This run uses the ASAP7 PDK with modified .lib files. The gates' delay, capacitance and power values were changed, so the results differ from those of the original ASAP7. The other PDK files (.lef, .gds, wire RC) are unchanged.

===== src/rtl/fp16_norm_pack.sv =====
// Normalise-and-pack stage: turns {sign, biased exp, 12-bit magnitude} into an IEEE half word,
// one left shift per clock. Optional macro ROUND_NEAREST_EN rounds the single right shift to nearest even.
module fp16_norm_pack #(
  parameter int EXP_W = 5,
  parameter int MAN_W = 10
) (
  input  logic                   clk,
  input  logic                   rst,
  input  logic                   in_valid,
  output logic                   in_ready,
  input  logic                   sr,
  input  logic [EXP_W-1:0]       e5,
  input  logic [MAN_W+1:0]       mf,
  output logic                   out_valid,
  input  logic                   out_ready,
  output logic [EXP_W+MAN_W:0]   result,
  output logic                   zero,
  output logic                   overflow,
  output logic                   underflow
);

  localparam int W = 1 + EXP_W + MAN_W;
  localparam logic [EXP_W-1:0] EXP_MAX   = '1;
  localparam logic [EXP_W-1:0] EXP_ONE   = EXP_W'(1);
  localparam logic [EXP_W:0]   EXP_MAX_X = {1'b0, EXP_MAX};

  typedef enum logic [1:0] {IDLE, NORM, DONE} state_t;

  state_t           state_q, state_d;
  logic             sign_q, sign_d;
  logic [EXP_W-1:0] exp_q, exp_d;
  logic [MAN_W+1:0] man_q, man_d;
  logic [W-1:0]     result_d;
  logic             zero_d, overflow_d, underflow_d;

  logic             round_up;
  logic [MAN_W+1:0] rnd_man;
  logic [EXP_W:0]   rnd_exp;
  logic [MAN_W-1:0] rnd_frac;

  // Carry path: one right shift, optionally rounded; a round-up to 2.0 bumps the exponent again.
`ifdef ROUND_NEAREST_EN
  assign round_up = man_q[0] & man_q[1];
`else
  assign round_up = 1'b0;
`endif
  assign rnd_man  = {1'b0, man_q[MAN_W+1:1]} + (MAN_W+2)'(round_up);
  assign rnd_exp  = {1'b0, exp_q} + (EXP_W+1)'(1) + (EXP_W+1)'(rnd_man[MAN_W+1]);
  assign rnd_frac = rnd_man[MAN_W+1] ? '0 : rnd_man[MAN_W-1:0];

  assign in_ready  = (state_q == IDLE) && !rst;
  assign out_valid = (state_q == DONE);

  always_comb begin
    // NOTE: every signal gets a hold default first so no path leaves it unassigned (no latches).
    state_d     = state_q;
    sign_d      = sign_q;
    exp_d       = exp_q;
    man_d       = man_q;
    result_d    = result;
    zero_d      = zero;
    overflow_d  = overflow;
    underflow_d = underflow;

    unique case (state_q)
      IDLE: begin
        if (in_valid && in_ready) begin
          sign_d  = sr;
          exp_d   = (e5 == '0) ? EXP_ONE : e5;
          man_d   = mf;
          state_d = NORM;
        end
      end
      NORM: begin
        state_d     = DONE;
        zero_d      = 1'b0;
        overflow_d  = 1'b0;
        underflow_d = 1'b0;
        if (man_q == '0) begin
          result_d = {sign_q, {(W-1){1'b0}}};
          zero_d   = 1'b1;
        end else if (exp_q == EXP_MAX) begin
          result_d   = {sign_q, EXP_MAX, {MAN_W{1'b0}}};
          overflow_d = 1'b1;
        end else if (man_q[MAN_W+1]) begin
          if (rnd_exp >= EXP_MAX_X) begin
            result_d   = {sign_q, EXP_MAX, {MAN_W{1'b0}}};
            overflow_d = 1'b1;
          end else begin
            result_d = {sign_q, rnd_exp[EXP_W-1:0], rnd_frac};
          end
        end else if (man_q[MAN_W]) begin
          result_d = {sign_q, exp_q, man_q[MAN_W-1:0]};
        end else if (exp_q == EXP_ONE) begin
          // Hidden bit still clear at the minimum exponent: pack as subnormal.
          result_d    = {sign_q, {EXP_W{1'b0}}, man_q[MAN_W-1:0]};
          underflow_d = 1'b1;
        end else begin
          man_d   = man_q << 1;
          exp_d   = exp_q - EXP_ONE;
          state_d = NORM;
        end
      end
      DONE: begin
        if (out_ready) state_d = IDLE;
      end
      default: state_d = IDLE;
    endcase
  end

  // NOTE: state uses non-blocking assignments so every register samples the pre-edge values.
  always_ff @(posedge clk or posedge rst) begin
    if (rst) begin
      // NOTE: all datapath registers are cleared too, so an aborted operation leaves nothing behind.
      state_q   <= IDLE;
      sign_q    <= 1'b0;
      exp_q     <= '0;
      man_q     <= '0;
      result    <= '0;
      zero      <= 1'b0;
      overflow  <= 1'b0;
      underflow <= 1'b0;
    end else begin
      state_q   <= state_d;
      sign_q    <= sign_d;
      exp_q     <= exp_d;
      man_q     <= man_d;
      result    <= result_d;
      zero      <= zero_d;
      overflow  <= overflow_d;
      underflow <= underflow_d;
    end
  end

endmodule


===== config.mk =====
export PLATFORM = asap7
export DESIGN_NAME = fp16_norm_pack
export DESIGN_NICKNAME = d
export VERILOG_FILES = /design/src/rtl/fp16_norm_pack.sv
export SDC_FILE = /design/constraint.sdc
export NUM_CORES = 1
export LEC_CHECK = 0
export BUFFER_PORTS_ARGS = -buffer_cell BUFx2_ASAP7_75t_R
export CAP_MARGIN = 20
export CORE_ASPECT_RATIO = 1.75
export CORE_MARGIN = 1.5
export CORE_UTILIZATION = 55
export CORNER = WC
export CTS_CLUSTER_SIZE = 20
export DETAILED_ROUTE_END_ITERATION = 6
export PLACE_DENSITY_LB_ADDON = 0.15
export REMOVE_ABC_BUFFERS = 1
export SYNTH_ARGS = -nofsm -noshare
export SYNTH_HDL_FRONTEND = slang
export SYNTH_SLANG_ARGS = --single-unit
export WC_NLDM_LIB_FILES = /design/modified/asap7sc7p5t_AO_RVT_SS_nldm_211120.lib /design/modified/asap7sc7p5t_INVBUF_RVT_SS_nldm_220122.lib /design/modified/asap7sc7p5t_OA_RVT_SS_nldm_211120.lib /design/modified/asap7sc7p5t_SIMPLE_RVT_SS_nldm_211120.lib /design/modified/asap7sc7p5t_SEQ_RVT_SS_nldm_220123.lib

===== constraint.sdc =====
# times in ps, capacitances in fF
create_clock -name clk -period 490 [get_ports clk]
set_clock_uncertainty 15 [all_clocks]
set_input_delay 98 -clock clk [delete_from_list [all_inputs] [get_ports clk]]
set_output_delay 98 -clock clk [all_outputs]
set_load 3 [all_outputs]

===== asap7_excerpts/config.mk =====
# Excerpt of asap7/config.mk
# The design's config.mk overrides what is set with ?=.
export DONT_USE_CELLS          = *x1p*_ASAP7* *xp*_ASAP7*
export DONT_USE_CELLS          += SDF* ICG*
export IO_PLACER_H             ?= M4
export IO_PLACER_V             ?= M5
export MIN_ROUTING_LAYER       ?= M2
export MIN_CLK_ROUTING_LAYER   ?= M4
export MAX_ROUTING_LAYER       ?= M7

===== asap7_excerpts/tech.lef =====
# Excerpt of asap7/lef/asap7_tech_1x_201209.lef
LAYER M2
  TYPE ROUTING ;
  DIRECTION HORIZONTAL ;
  WIDTH 0.018 ;
  PITCH 0.045 0.036 ;
END M2
LAYER M3
  TYPE ROUTING ;
  DIRECTION VERTICAL ;
  PITCH 0.036 ;
  WIDTH 0.018 ;
END M3
LAYER M4
  TYPE ROUTING ;
  DIRECTION HORIZONTAL ;
  PITCH 0.048 ;
  WIDTH 0.024 ;
END M4
LAYER M5
  TYPE ROUTING ;
  DIRECTION VERTICAL ;
  PITCH 0.048 ;
  WIDTH 0.024 ;
END M5
LAYER M6
  TYPE ROUTING ;
  DIRECTION HORIZONTAL ;
  PITCH 0.064 ;
  WIDTH 0.032 ;
END M6
LAYER M7
  TYPE ROUTING ;
  DIRECTION VERTICAL ;
  PITCH 0.064 ;
  WIDTH 0.032 ;
  TYPE ROUTING ;
  DIRECTION VERTICAL ;
END M7
# Excerpt of asap7/lef/asap7sc7p5t_28_R_1x_220121a.lef
SITE asap7sc7p5t
  CLASS CORE ;
  SIZE 0.054 BY 0.270 ;
END asap7sc7p5t

===== asap7_excerpts/setRC.tcl =====
# Excerpt of asap7/setRC.tcl
# kohm/um and fF/um, for estimates until the routed wires are extracted.
set_layer_rc -layer M2 -resistance 4.62311E-02 -capacitance 1.84542E-01
set_layer_rc -layer M3 -resistance 3.63251E-02 -capacitance 1.53955E-01
set_layer_rc -layer M4 -resistance 2.03083E-02 -capacitance 1.89434E-01
set_layer_rc -layer M5 -resistance 1.93005E-02 -capacitance 1.71593E-01
set_layer_rc -layer M6 -resistance 1.18619E-02 -capacitance 1.76146E-01
set_layer_rc -layer M7 -resistance 1.25311E-02 -capacitance 1.47030E-01
set_wire_rc -signal -resistance 3.23151E-02 -capacitance 1.73323E-01
set_wire_rc -clock -resistance 5.13971E-02 -capacitance 1.44549E-01

===== asap7_excerpts/modified/cells.lib =====
/* modified .lib (not the original values) */
/* An excerpt, not the whole library; the values are the modified ones that the flow read. Cells:
   for some kinds of gate, the type with the most instances after synthesis. It also covers part of
   the worst setup path after synthesis. Delay tables are given for some arcs of that path, cut to
   the rows and columns near its slews and loads. Further tables are examples, with their first few
   index points only. All files have the units and conditions of the first. Other cells, attributes
   and tables are omitted. */
/* /design/modified/asap7sc7p5t_AO_RVT_SS_nldm_211120.lib (modified) */
library (asap7sc7p5t_AO_RVT_SS_nldm_211120) {
  delay_model : table_lookup;
  capacitive_load_unit (1,ff);
  leakage_power_unit : "1pW";
  time_unit : "1ps";
  voltage_unit : "1V";
  nom_voltage : 0.63;
  lu_table_template (delay_template_7x7_x1) {
    variable_1 : input_net_transition;
    variable_2 : total_output_net_capacitance;
  }
  power_lut_template (power_template_7x7_x1) {
    variable_1 : input_transition_time;
    variable_2 : total_output_net_capacitance;
  }
  cell (AO21x1_ASAP7_75t_R) {
    area : 0.08748;
    leakage_power () {
      value : 1148.81;
    }
    pin (Y) {
      direction : output;
      function : "(A1 * A2) + (B)";
      max_capacitance : 46.08;
      timing () {
        related_pin : "A1";
        timing_sense : positive_unate;
        timing_type : combinational;
        cell_rise (delay_template_7x7_x1) {
          index_1 ("160, 320");
          index_2 ("0.72, 1.44, 2.88, 5.76");
          values ( \
            "37.0443, 41.3341, 48.9985, 63.4978", \
            "46.6263, 51.2612, 59.2544, 73.9144" \
          );
        }
      }
      internal_power () {
        related_pin : "B";
        when : "(!A1 * !A2)";
        rise_power (power_template_7x7_x1) {
          index_1 ("5, 10");
          index_2 ("0.72, 1.44, 2.88");
          values ( \
            "0.0743107, 0.0767484, 0.0786114", \
            "0.0721581, 0.0746902, 0.0767292" \
          );
        }
      }
    }
    pin (A1) {
      direction : input;
      capacitance : 0.42704;
    }
    pin (A2) {
      direction : input;
      capacitance : 0.438449;
    }
    pin (B) {
      direction : input;
      capacitance : 0.439187;
    }
  }
}
/* /design/modified/asap7sc7p5t_INVBUF_RVT_SS_nldm_220122.lib (modified) */
library (asap7sc7p5t_INVBUF_RVT_SS_nldm_211120) {
  lu_table_template (delay_template_7x7_x1) {
    variable_1 : input_net_transition;
    variable_2 : total_output_net_capacitance;
  }
  cell (BUFx2_ASAP7_75t_R) {
    area : 0.0729;
    leakage_power () {
      value : 961.809;
    }
    pin (Y) {
      direction : output;
      function : "A";
      max_capacitance : 92.16;
      timing () {
        related_pin : "A";
        timing_sense : positive_unate;
        timing_type : combinational;
        cell_rise (delay_template_7x7_x1) {
          index_1 ("10, 20, 40");
          index_2 ("1.44, 2.88, 5.76, 11.52");
          values ( \
            "14.2043, 17.0778, 22.2409, 32.3733", \
            "16.1444, 18.992, 24.2135, 34.3062", \
            "19.8191, 22.6778, 27.9042, 37.9515" \
          );
        }
      }
    }
    pin (A) {
      direction : input;
      capacitance : 0.43559;
    }
  }
  cell (INVx1_ASAP7_75t_R) {
    area : 0.04374;
    leakage_power () {
      value : 381.865;
    }
    pin (Y) {
      direction : output;
      function : "!A";
      max_capacitance : 46.08;
      timing () {
        related_pin : "A";
        timing_sense : negative_unate;
        timing_type : combinational;
        cell_rise (delay_template_7x7_x1) {
          index_1 ("5, 10, 20");
          index_2 ("11.52, 23.04");
          values ( \
            "54.5906, 105.371", \
            "55.8128, 106.585", \
            "58.2951, 109.1" \
          );
        }
      }
    }
    pin (A) {
      direction : input;
      capacitance : 0.526677;
    }
  }
}
/* /design/modified/asap7sc7p5t_OA_RVT_SS_nldm_211120.lib (modified) */
library (asap7sc7p5t_OA_RVT_SS_nldm_211120) {
  lu_table_template (delay_template_7x7_x1) {
    variable_1 : input_net_transition;
    variable_2 : total_output_net_capacitance;
  }
  cell (OA22x2_ASAP7_75t_R) {
    area : 0.1458;
    leakage_power () {
      value : 1456.84;
    }
    pin (Y) {
      direction : output;
      function : "(A1 * B1) + (A1 * B2) + (A2 * B1) + (A2 * B2)";
      max_capacitance : 92.16;
      timing () {
        related_pin : "A1";
        timing_sense : positive_unate;
        timing_type : combinational;
        cell_rise (delay_template_7x7_x1) {
          index_1 ("5, 10");
          index_2 ("1.44, 2.88");
          values ( \
            "24.9628, 29.5685", \
            "26.1764, 30.8" \
          );
        }
      }
    }
    pin (A1) {
      direction : input;
      capacitance : 0.454958;
    }
    pin (A2) {
      direction : input;
      capacitance : 0.489293;
    }
    pin (B1) {
      direction : input;
      capacitance : 0.414675;
    }
    pin (B2) {
      direction : input;
      capacitance : 0.462006;
    }
  }
}
/* /design/modified/asap7sc7p5t_SIMPLE_RVT_SS_nldm_211120.lib (modified) */
library (asap7sc7p5t_SIMPLE_RVT_SS_nldm_211120) {
  lu_table_template (delay_template_7x7_x1) {
    variable_1 : input_net_transition;
    variable_2 : total_output_net_capacitance;
  }
  power_lut_template (power_template_7x7_x1) {
    variable_1 : input_transition_time;
    variable_2 : total_output_net_capacitance;
  }
  cell (AND3x2_ASAP7_75t_R) {
    area : 0.10206;
    pin (Y) {
      direction : output;
      function : "(A * B * C)";
      max_capacitance : 92.16;
      timing () {
        related_pin : "C";
        timing_sense : positive_unate;
        timing_type : combinational;
        cell_rise (delay_template_7x7_x1) {
          index_1 ("20, 40, 80");
          index_2 ("2.88, 5.76");
          values ( \
            "31.8767, 38.735", \
            "34.1916, 41.044", \
            "38.5664, 45.4987" \
          );
        }
      }
    }
    pin (A) {
      direction : input;
      capacitance : 0.4823;
    }
    pin (B) {
      direction : input;
      capacitance : 0.448344;
    }
    pin (C) {
      direction : input;
      capacitance : 0.477155;
    }
  }
  cell (AND4x1_ASAP7_75t_R) {
    area : 0.10206;
    leakage_power () {
      value : 843.874;
    }
    pin (Y) {
      direction : output;
      function : "(A * B * C * D)";
      max_capacitance : 46.08;
    }
    pin (A) {
      direction : input;
      capacitance : 0.486694;
    }
    pin (B) {
      direction : input;
      capacitance : 0.449628;
    }
    pin (C) {
      direction : input;
      capacitance : 0.446432;
    }
    pin (D) {
      direction : input;
      capacitance : 0.463303;
    }
  }
  cell (NAND2x1_ASAP7_75t_R) {
    area : 0.08748;
    leakage_power () {
      value : 1040.3;
    }
    pin (Y) {
      direction : output;
      function : "(!A) + (!B)";
      max_capacitance : 46.08;
      timing () {
        related_pin : "A";
        timing_sense : negative_unate;
        timing_type : combinational;
        cell_rise (delay_template_7x7_x1) {
          index_1 ("5, 10, 20");
          index_2 ("0.72, 1.44, 2.88");
          values ( \
            "8.90676, 11.731, 17.2604", \
            "9.8851, 12.7336, 18.2859", \
            "11.9901, 14.8213, 20.3738" \
          );
        }
      }
      internal_power () {
        related_pin : "B";
        rise_power (power_template_7x7_x1) {
          index_1 ("5, 10, 20");
          index_2 ("0.72, 1.44, 2.88");
          values ( \
            "0.133157, 0.137322, 0.140352", \
            "0.127688, 0.132904, 0.136516", \
            "0.123442, 0.126255, 0.131521" \
          );
        }
      }
    }
    pin (A) {
      direction : input;
      capacitance : 0.91565;
    }
    pin (B) {
      direction : input;
      capacitance : 0.9152;
    }
  }
  cell (NOR2x1_ASAP7_75t_R) {
    area : 0.08748;
    leakage_power () {
      value : 649.214;
    }
    pin (Y) {
      direction : output;
      function : "(!A * !B)";
      max_capacitance : 46.08;
      timing () {
        related_pin : "A";
        timing_sense : negative_unate;
        timing_type : combinational;
        cell_rise (delay_template_7x7_x1) {
          index_1 ("5, 10");
          index_2 ("0.72, 1.44, 2.88");
          values ( \
            "9.4824, 12.6445, 18.8996", \
            "10.5922, 13.7778, 20.0586" \
          );
        }
      }
    }
    pin (A) {
      direction : input;
      capacitance : 0.695752;
    }
    pin (B) {
      direction : input;
      capacitance : 0.707184;
    }
  }
  cell (OR4x1_ASAP7_75t_R) {
    area : 0.10206;
    leakage_power () {
      value : 754.053;
    }
    pin (Y) {
      direction : output;
      function : "(A) + (B) + (C) + (D)";
      max_capacitance : 46.08;
      timing () {
        related_pin : "A";
        timing_sense : positive_unate;
        timing_type : combinational;
        cell_rise (delay_template_7x7_x1) {
          index_1 ("5, 10");
          index_2 ("0.72, 1.44, 2.88");
          values ( \
            "11.4066, 14.294, 19.8258", \
            "12.5154, 15.4034, 20.9653" \
          );
        }
      }
    }
    pin (A) {
      direction : input;
      capacitance : 0.47089;
    }
    pin (B) {
      direction : input;
      capacitance : 0.433398;
    }
    pin (C) {
      direction : input;
      capacitance : 0.429975;
    }
    pin (D) {
      direction : input;
      capacitance : 0.446204;
    }
  }
  cell (TIEHIx1_ASAP7_75t_R) {
    area : 0.04374;
    leakage_power () {
      value : 0.744823;
    }
    pin (H) {
      direction : output;
      function : "1";
    }
  }
  cell (XNOR2x2_ASAP7_75t_R) {
    area : 0.16038;
    leakage_power () {
      value : 2394.37;
    }
    pin (Y) {
      direction : output;
      function : "(A * B) + (!A * !B)";
      max_capacitance : 92.16;
      timing () {
        related_pin : "A";
        timing_sense : positive_unate;
        timing_type : combinational;
        when : "B";
        cell_rise (delay_template_7x7_x1) {
          index_1 ("5, 10");
          index_2 ("1.44, 2.88");
          values ( \
            "19.3355, 22.9039", \
            "20.138, 23.7076" \
          );
        }
      }
    }
    pin (A) {
      direction : input;
      capacitance : 0.938279;
    }
    pin (B) {
      direction : input;
      capacitance : 0.893143;
    }
  }
}
/* /design/modified/asap7sc7p5t_SEQ_RVT_SS_nldm_220123.lib (modified) */
library (asap7sc7p5t_SEQ_RVT_SS_nldm_220123) {
  lu_table_template (delay_template_7x7) {
    variable_1 : input_net_transition;
    variable_2 : total_output_net_capacitance;
  }
  power_lut_template (passive_power_template_7x1) {
    variable_1 : input_transition_time;
  }
  cell (DFFASRHQNx1_ASAP7_75t_R) {
    area : 0.37908;
    leakage_power () {
      value : 4164.57;
    }
    pin (QN) {
      direction : output;
      function : "IQN";
      max_capacitance : 46.08;
      timing () {
        related_pin : "CLK";
        timing_sense : non_unate;
        timing_type : rising_edge;
        cell_rise (delay_template_7x7) {
          index_1 ("5, 10");
          index_2 ("0.72, 1.44, 2.88");
          values ( \
            "55.0501, 60.9856, 70.8278", \
            "56.3948, 62.341, 72.1804" \
          );
        }
      }
    }
    pin (CLK) {
      direction : input;
      capacitance : 0.321147;
      internal_power () {
        when : "(!D * !RESETN * !SETN * !QN)";
        rise_power (passive_power_template_7x1) {
          index_1 ("5, 10, 20");
          values ( \
            "0.199532, 0.198054, 0.195714" \
          );
        }
      }
    }
    pin (D) {
      direction : input;
      capacitance : 0.39058;
    }
    pin (RESETN) {
      direction : input;
      capacitance : 0.520979;
    }
    pin (SETN) {
      direction : input;
      capacitance : 0.759543;
    }
    ff (IQN,IQNN) {
      clear : "!SETN";
      clocked_on : "CLK";
      next_state : "!D";
      preset : "!RESETN";
    }
  }
}

# results with the modified .lib
Cells and area after synthesis, for the excerpt's cell types

Instances and area:

| cell type                     | number | area of all instances (µm²) |
|---|---|---|
| DFFASRHQNx1                   | 39     | 14.784 |
| INVx1                         | 33     | 1.443 |
| NAND2x1                       | 25     | 2.187 |
| AO21x1                        | 23     | 2.012 |
| AND4x1                        | 15     | 1.531 |
| BUFx2                         | 15     | 1.094 |
| OA22x2                        | 13     | 1.895 |
| OR4x1                         | 12     | 1.225 |
| XNOR2x2                       | 3      | 0.481 |
| NOR2x1                        | 2      | 0.175 |
| AND3x2                        | 1      | 0.102 |
| TIEHIx1                       | 1      | 0.044 |
| types not in the excerpt (21) | 74     | 8.296 |
| total                         | 256    | 35.269 |

Slew, load and delay along the worst setup path after synthesis

OpenSTA, ideal clock, no wires.

Path kind: input-to-reg
Arrival at the input port: 98.0 ps

Arc by arc:

| cell type | arc     | transitions  | input slew (ps) | output load (fF) | cell delay (ps) | output arrival (ps) |
|---|---|---|---|---|---|---|
| INVx1     | A to Y  | fall to rise | 0.0             | 20.75            | 94.0            | 192.0 |
| AO21x1    | A1 to Y | rise to rise | 204.4           | 1.59             | 44.9            | 236.9 |
| AND3x2    | C to Y  | rise to rise | 25.4            | 4.23             | 35.7            | 272.6 |
| BUFx2     | A to Y  | rise to rise | 26.1            | 4.70             | 23.4            | 296.0 |
| AO22x1    | B2 to Y | rise to rise | 21.1            | 0.44             | 25.1            | 321.1 |
| BUFx2     | A to Y  | rise to rise | 12.4            | 0.39             | 12.6            | 333.7 |

Data arrival time: 333.7 ps
Data required time: 451.9 ps
Setup slack: 118.2 ps

# results with the modified .lib
==> results.ini <==
[outcome]
outcome = finished clean

[critical_path]
crit_type = flop to flop
critPathBufInv = 1
endpoint_kind = flop
path_cells = NAND2x1, INVx1, AO31x2, NAND2x1, AO21x1
cpPeakStageDelay_ps = 103
arrival_ps = 369
crit_family = simple AND/OR/NAND/NOR gates
r2r_cells = 5
required_ps = 492
path_common_cell = NAND2x1
critPathSlowestCell = DFFASRHQNx1
cp-start-kind = flop
worstPathMaxFanout = 26
crit_cells = 5

[logic_synthesis]
ys_top_cells_by_area = DFFASRHQNx1, NAND2x1, AO21x1, OA22x2, AND4x1
ys_seq_area_share_pct = 41.9
synth_top_area_share_pct = 41.9
netlist_instances = 256
ys_seq_elements = 39
synthesis.area_um2 = 35.3
yosys_warnings = 1
syn_avg_cell_area_um2 = 0.138
yosysUniqueCellTypes = 33
synth_top_cell_by_area = DFFASRHQNx1

[clock_tree]
path_clk_slew_ps = 24
cts_resized = 0
cts_tree = done
hold_buffers = 0
post_cts.repair.setup_buffers = 0
cts.sinks = 39
cts_buffers = 5
clock_latency_ps = 39
htreeDepth = 2
clockBufferDepth = 2
cts_root_buffer = BUFx2

[power]
p_leak_nw = 262
power.switching_mw = 0.190
swShare_pct = 43.8
p_seq_share_pct = 38.1
combPwrFrac_pct = 53.6
p_clk_share_pct = 8.4
ir_drop_mv = 2.78
power_density_mw_per_mm2 = 10400
p_int_mw = 0.243

[die]
ios = 43
dieArea_um2 = 123
die_h_um = 13.6
core-area_um2 = 61.5
die_w_um = 9.05
rows = 38
start_util_pct = 57.3

[place]
gp_congestion = 0.533
port-buffer-count = 42
placedCellCount = 393
dp_hpwl_um = 551

[sta]
slew_headroom_pct = 63.4
min_period_ps = 367
hold_viol_final = 0
fin_crit_sh_pct = 74.9
setup_tns_ps = 0
max_freq_mhz = 2730
tightest_slew_ps = 117
rsz0062_at_grt = false
report.final.slew_viol_count = 0
setup_violations = 0

[routing]
drtIter0Drc = 51
routed-via-count = 2628
routed_via_density = 6.55
routed_wl_um = 746
routedWlPerCell_um = 1.86
first_pass_iters = 4
post-route-drc-count = 0
ant_nets = 0

[finish]
nets = 346
final_cell_mix = BUFx2, DFFASRHQNx1, TIEHIx1, INVx1, NAND2x1
antennaDiodeCount = 0
layout_commonest_cell = BUFx2
drive_gt1_share_pct = 26.8
fin_cells = 401
syn2layout_area_growth_pct = 17.4

[grt]
m3_usage_pct = 17.6
grt_use_total_pct = 7.89
grt_pass1_vias = 2477
m2_usage_pct = 15.5
top_usage_layer = M3
grt_pass1_wl_um = 1220
grt_use_m4_pct = 2.37
grt_max_degree = 41
overflow = 0

[run]
drv_cap = 0

[min_path]
holdPathStages = 1
hold_path_class = flop to flop

==> state kept, by name, summed over array words and instances, names as in the netlist <==
register,cells
overflow,1
zero,1
result,16
underflow,1
sign_q,1
state_q,2
exp_q,5
man_q,12
==> layout make-up <==
cell class / count / area, um^2
timing repair buffer: 44 / 3.24
clock buffer: 8 / 0.744
tap: 76 / 2.22
inverter: 34 / 1.52
multi-input combinational: 161 / 17.2
tie: 39 / 1.71
fill: 380 / 20.1
sequential: 39 / 14.8
==> cell usage after synthesis, drive strengths merged <==
cell,n
AOI22,4
AO22,1
OR5,2
OR2,3
AO32,3
OAI22,1
NAND2,26
OR3,7
BUF,21
OA22,13
OA21,5
AOI21,11
AND3,6
OA211,2
AO21,23
OR4,12
NAND3,2
AND4,15
DFFASRHQN,39
AND2,5
OAI21,12
AND5,1
XNOR2,3
AO221,1
AO31,1
NOR2,2
TIEHI,1
INV,34
==> logic make-up (layout without fill, tap and decap cells) <==
family	count (synthesis)	in the layout	synth area share (%)
DFF	39	39	41.9
and+or+nand+nor	81	81	22.1
other	1	39	0.124
xor gates and xnor gates	3	3	1.36
buffers and inverters	55	86	9.22
AOI/OAI and AO/OA	77	77	25.3
==> final timing paths <==
check / startpoint / end / slack (ps)
worst max-delay path: man_q[11] / state_q[1] / 123
worst max register to register: man_q[11] / state_q[1] / 123
worst min-delay path: result[4] / result[4] / 41
max in group asynchronous: rst / result[4] / 363
worst min register to register: result[4] / result[4] / 41
min in group asynchronous: rst / overflow / 67
==> through the flow <==
| stage | cell area (um^2) | hold WS [ps] | util, % | power [mW] | worst slack (ps) |
|---|---|---|---|---|---|
| 2_1_floorplan | 35.2 | 39.7 | - | 0.347 | 109 |
| 3_3_place_gp | 40.6 | 41.8 | 66.1 | 0.394 | 134 |
| 3_5_place_dp | 40.6 | 42.0 | 66.1 | 0.397 | 129 |
| 4_1_cts | 41.4 | 41.5 | 67.3 | 0.433 | 125 |
| 5_1_grt | 41.4 | 43.4 | 67.3 | 0.452 | 108 |
| 6_report | 41.4 | 40.8 | 67.3 | 0.433 | 123 |
==> metal layers <==
layer | routed length [um] | vias to the layer above
M1 | - | 993
M2 | 238 | 1450
M3 | 416 | 154
M4 | 60 | 31
M5 | 31 | 0
M6 | 0 | 0
M7 | 0 | -
==> power by group through the flow <==
stage | clock (mW) | sequential, mW | combinational (mW)
2_1_floorplan | 0 | 0.157 | 0.189
3_3_place_gp | 0 | 0.165 | 0.229
3_5_place_dp | 0 | 0.166 | 0.231
4_1_cts | 0.0364 | 0.164 | 0.233
5_1_grt | 0.0386 | 0.168 | 0.245
6_report | 0.0363 | 0.165 | 0.232
Power figures use the tool's default switching activity.
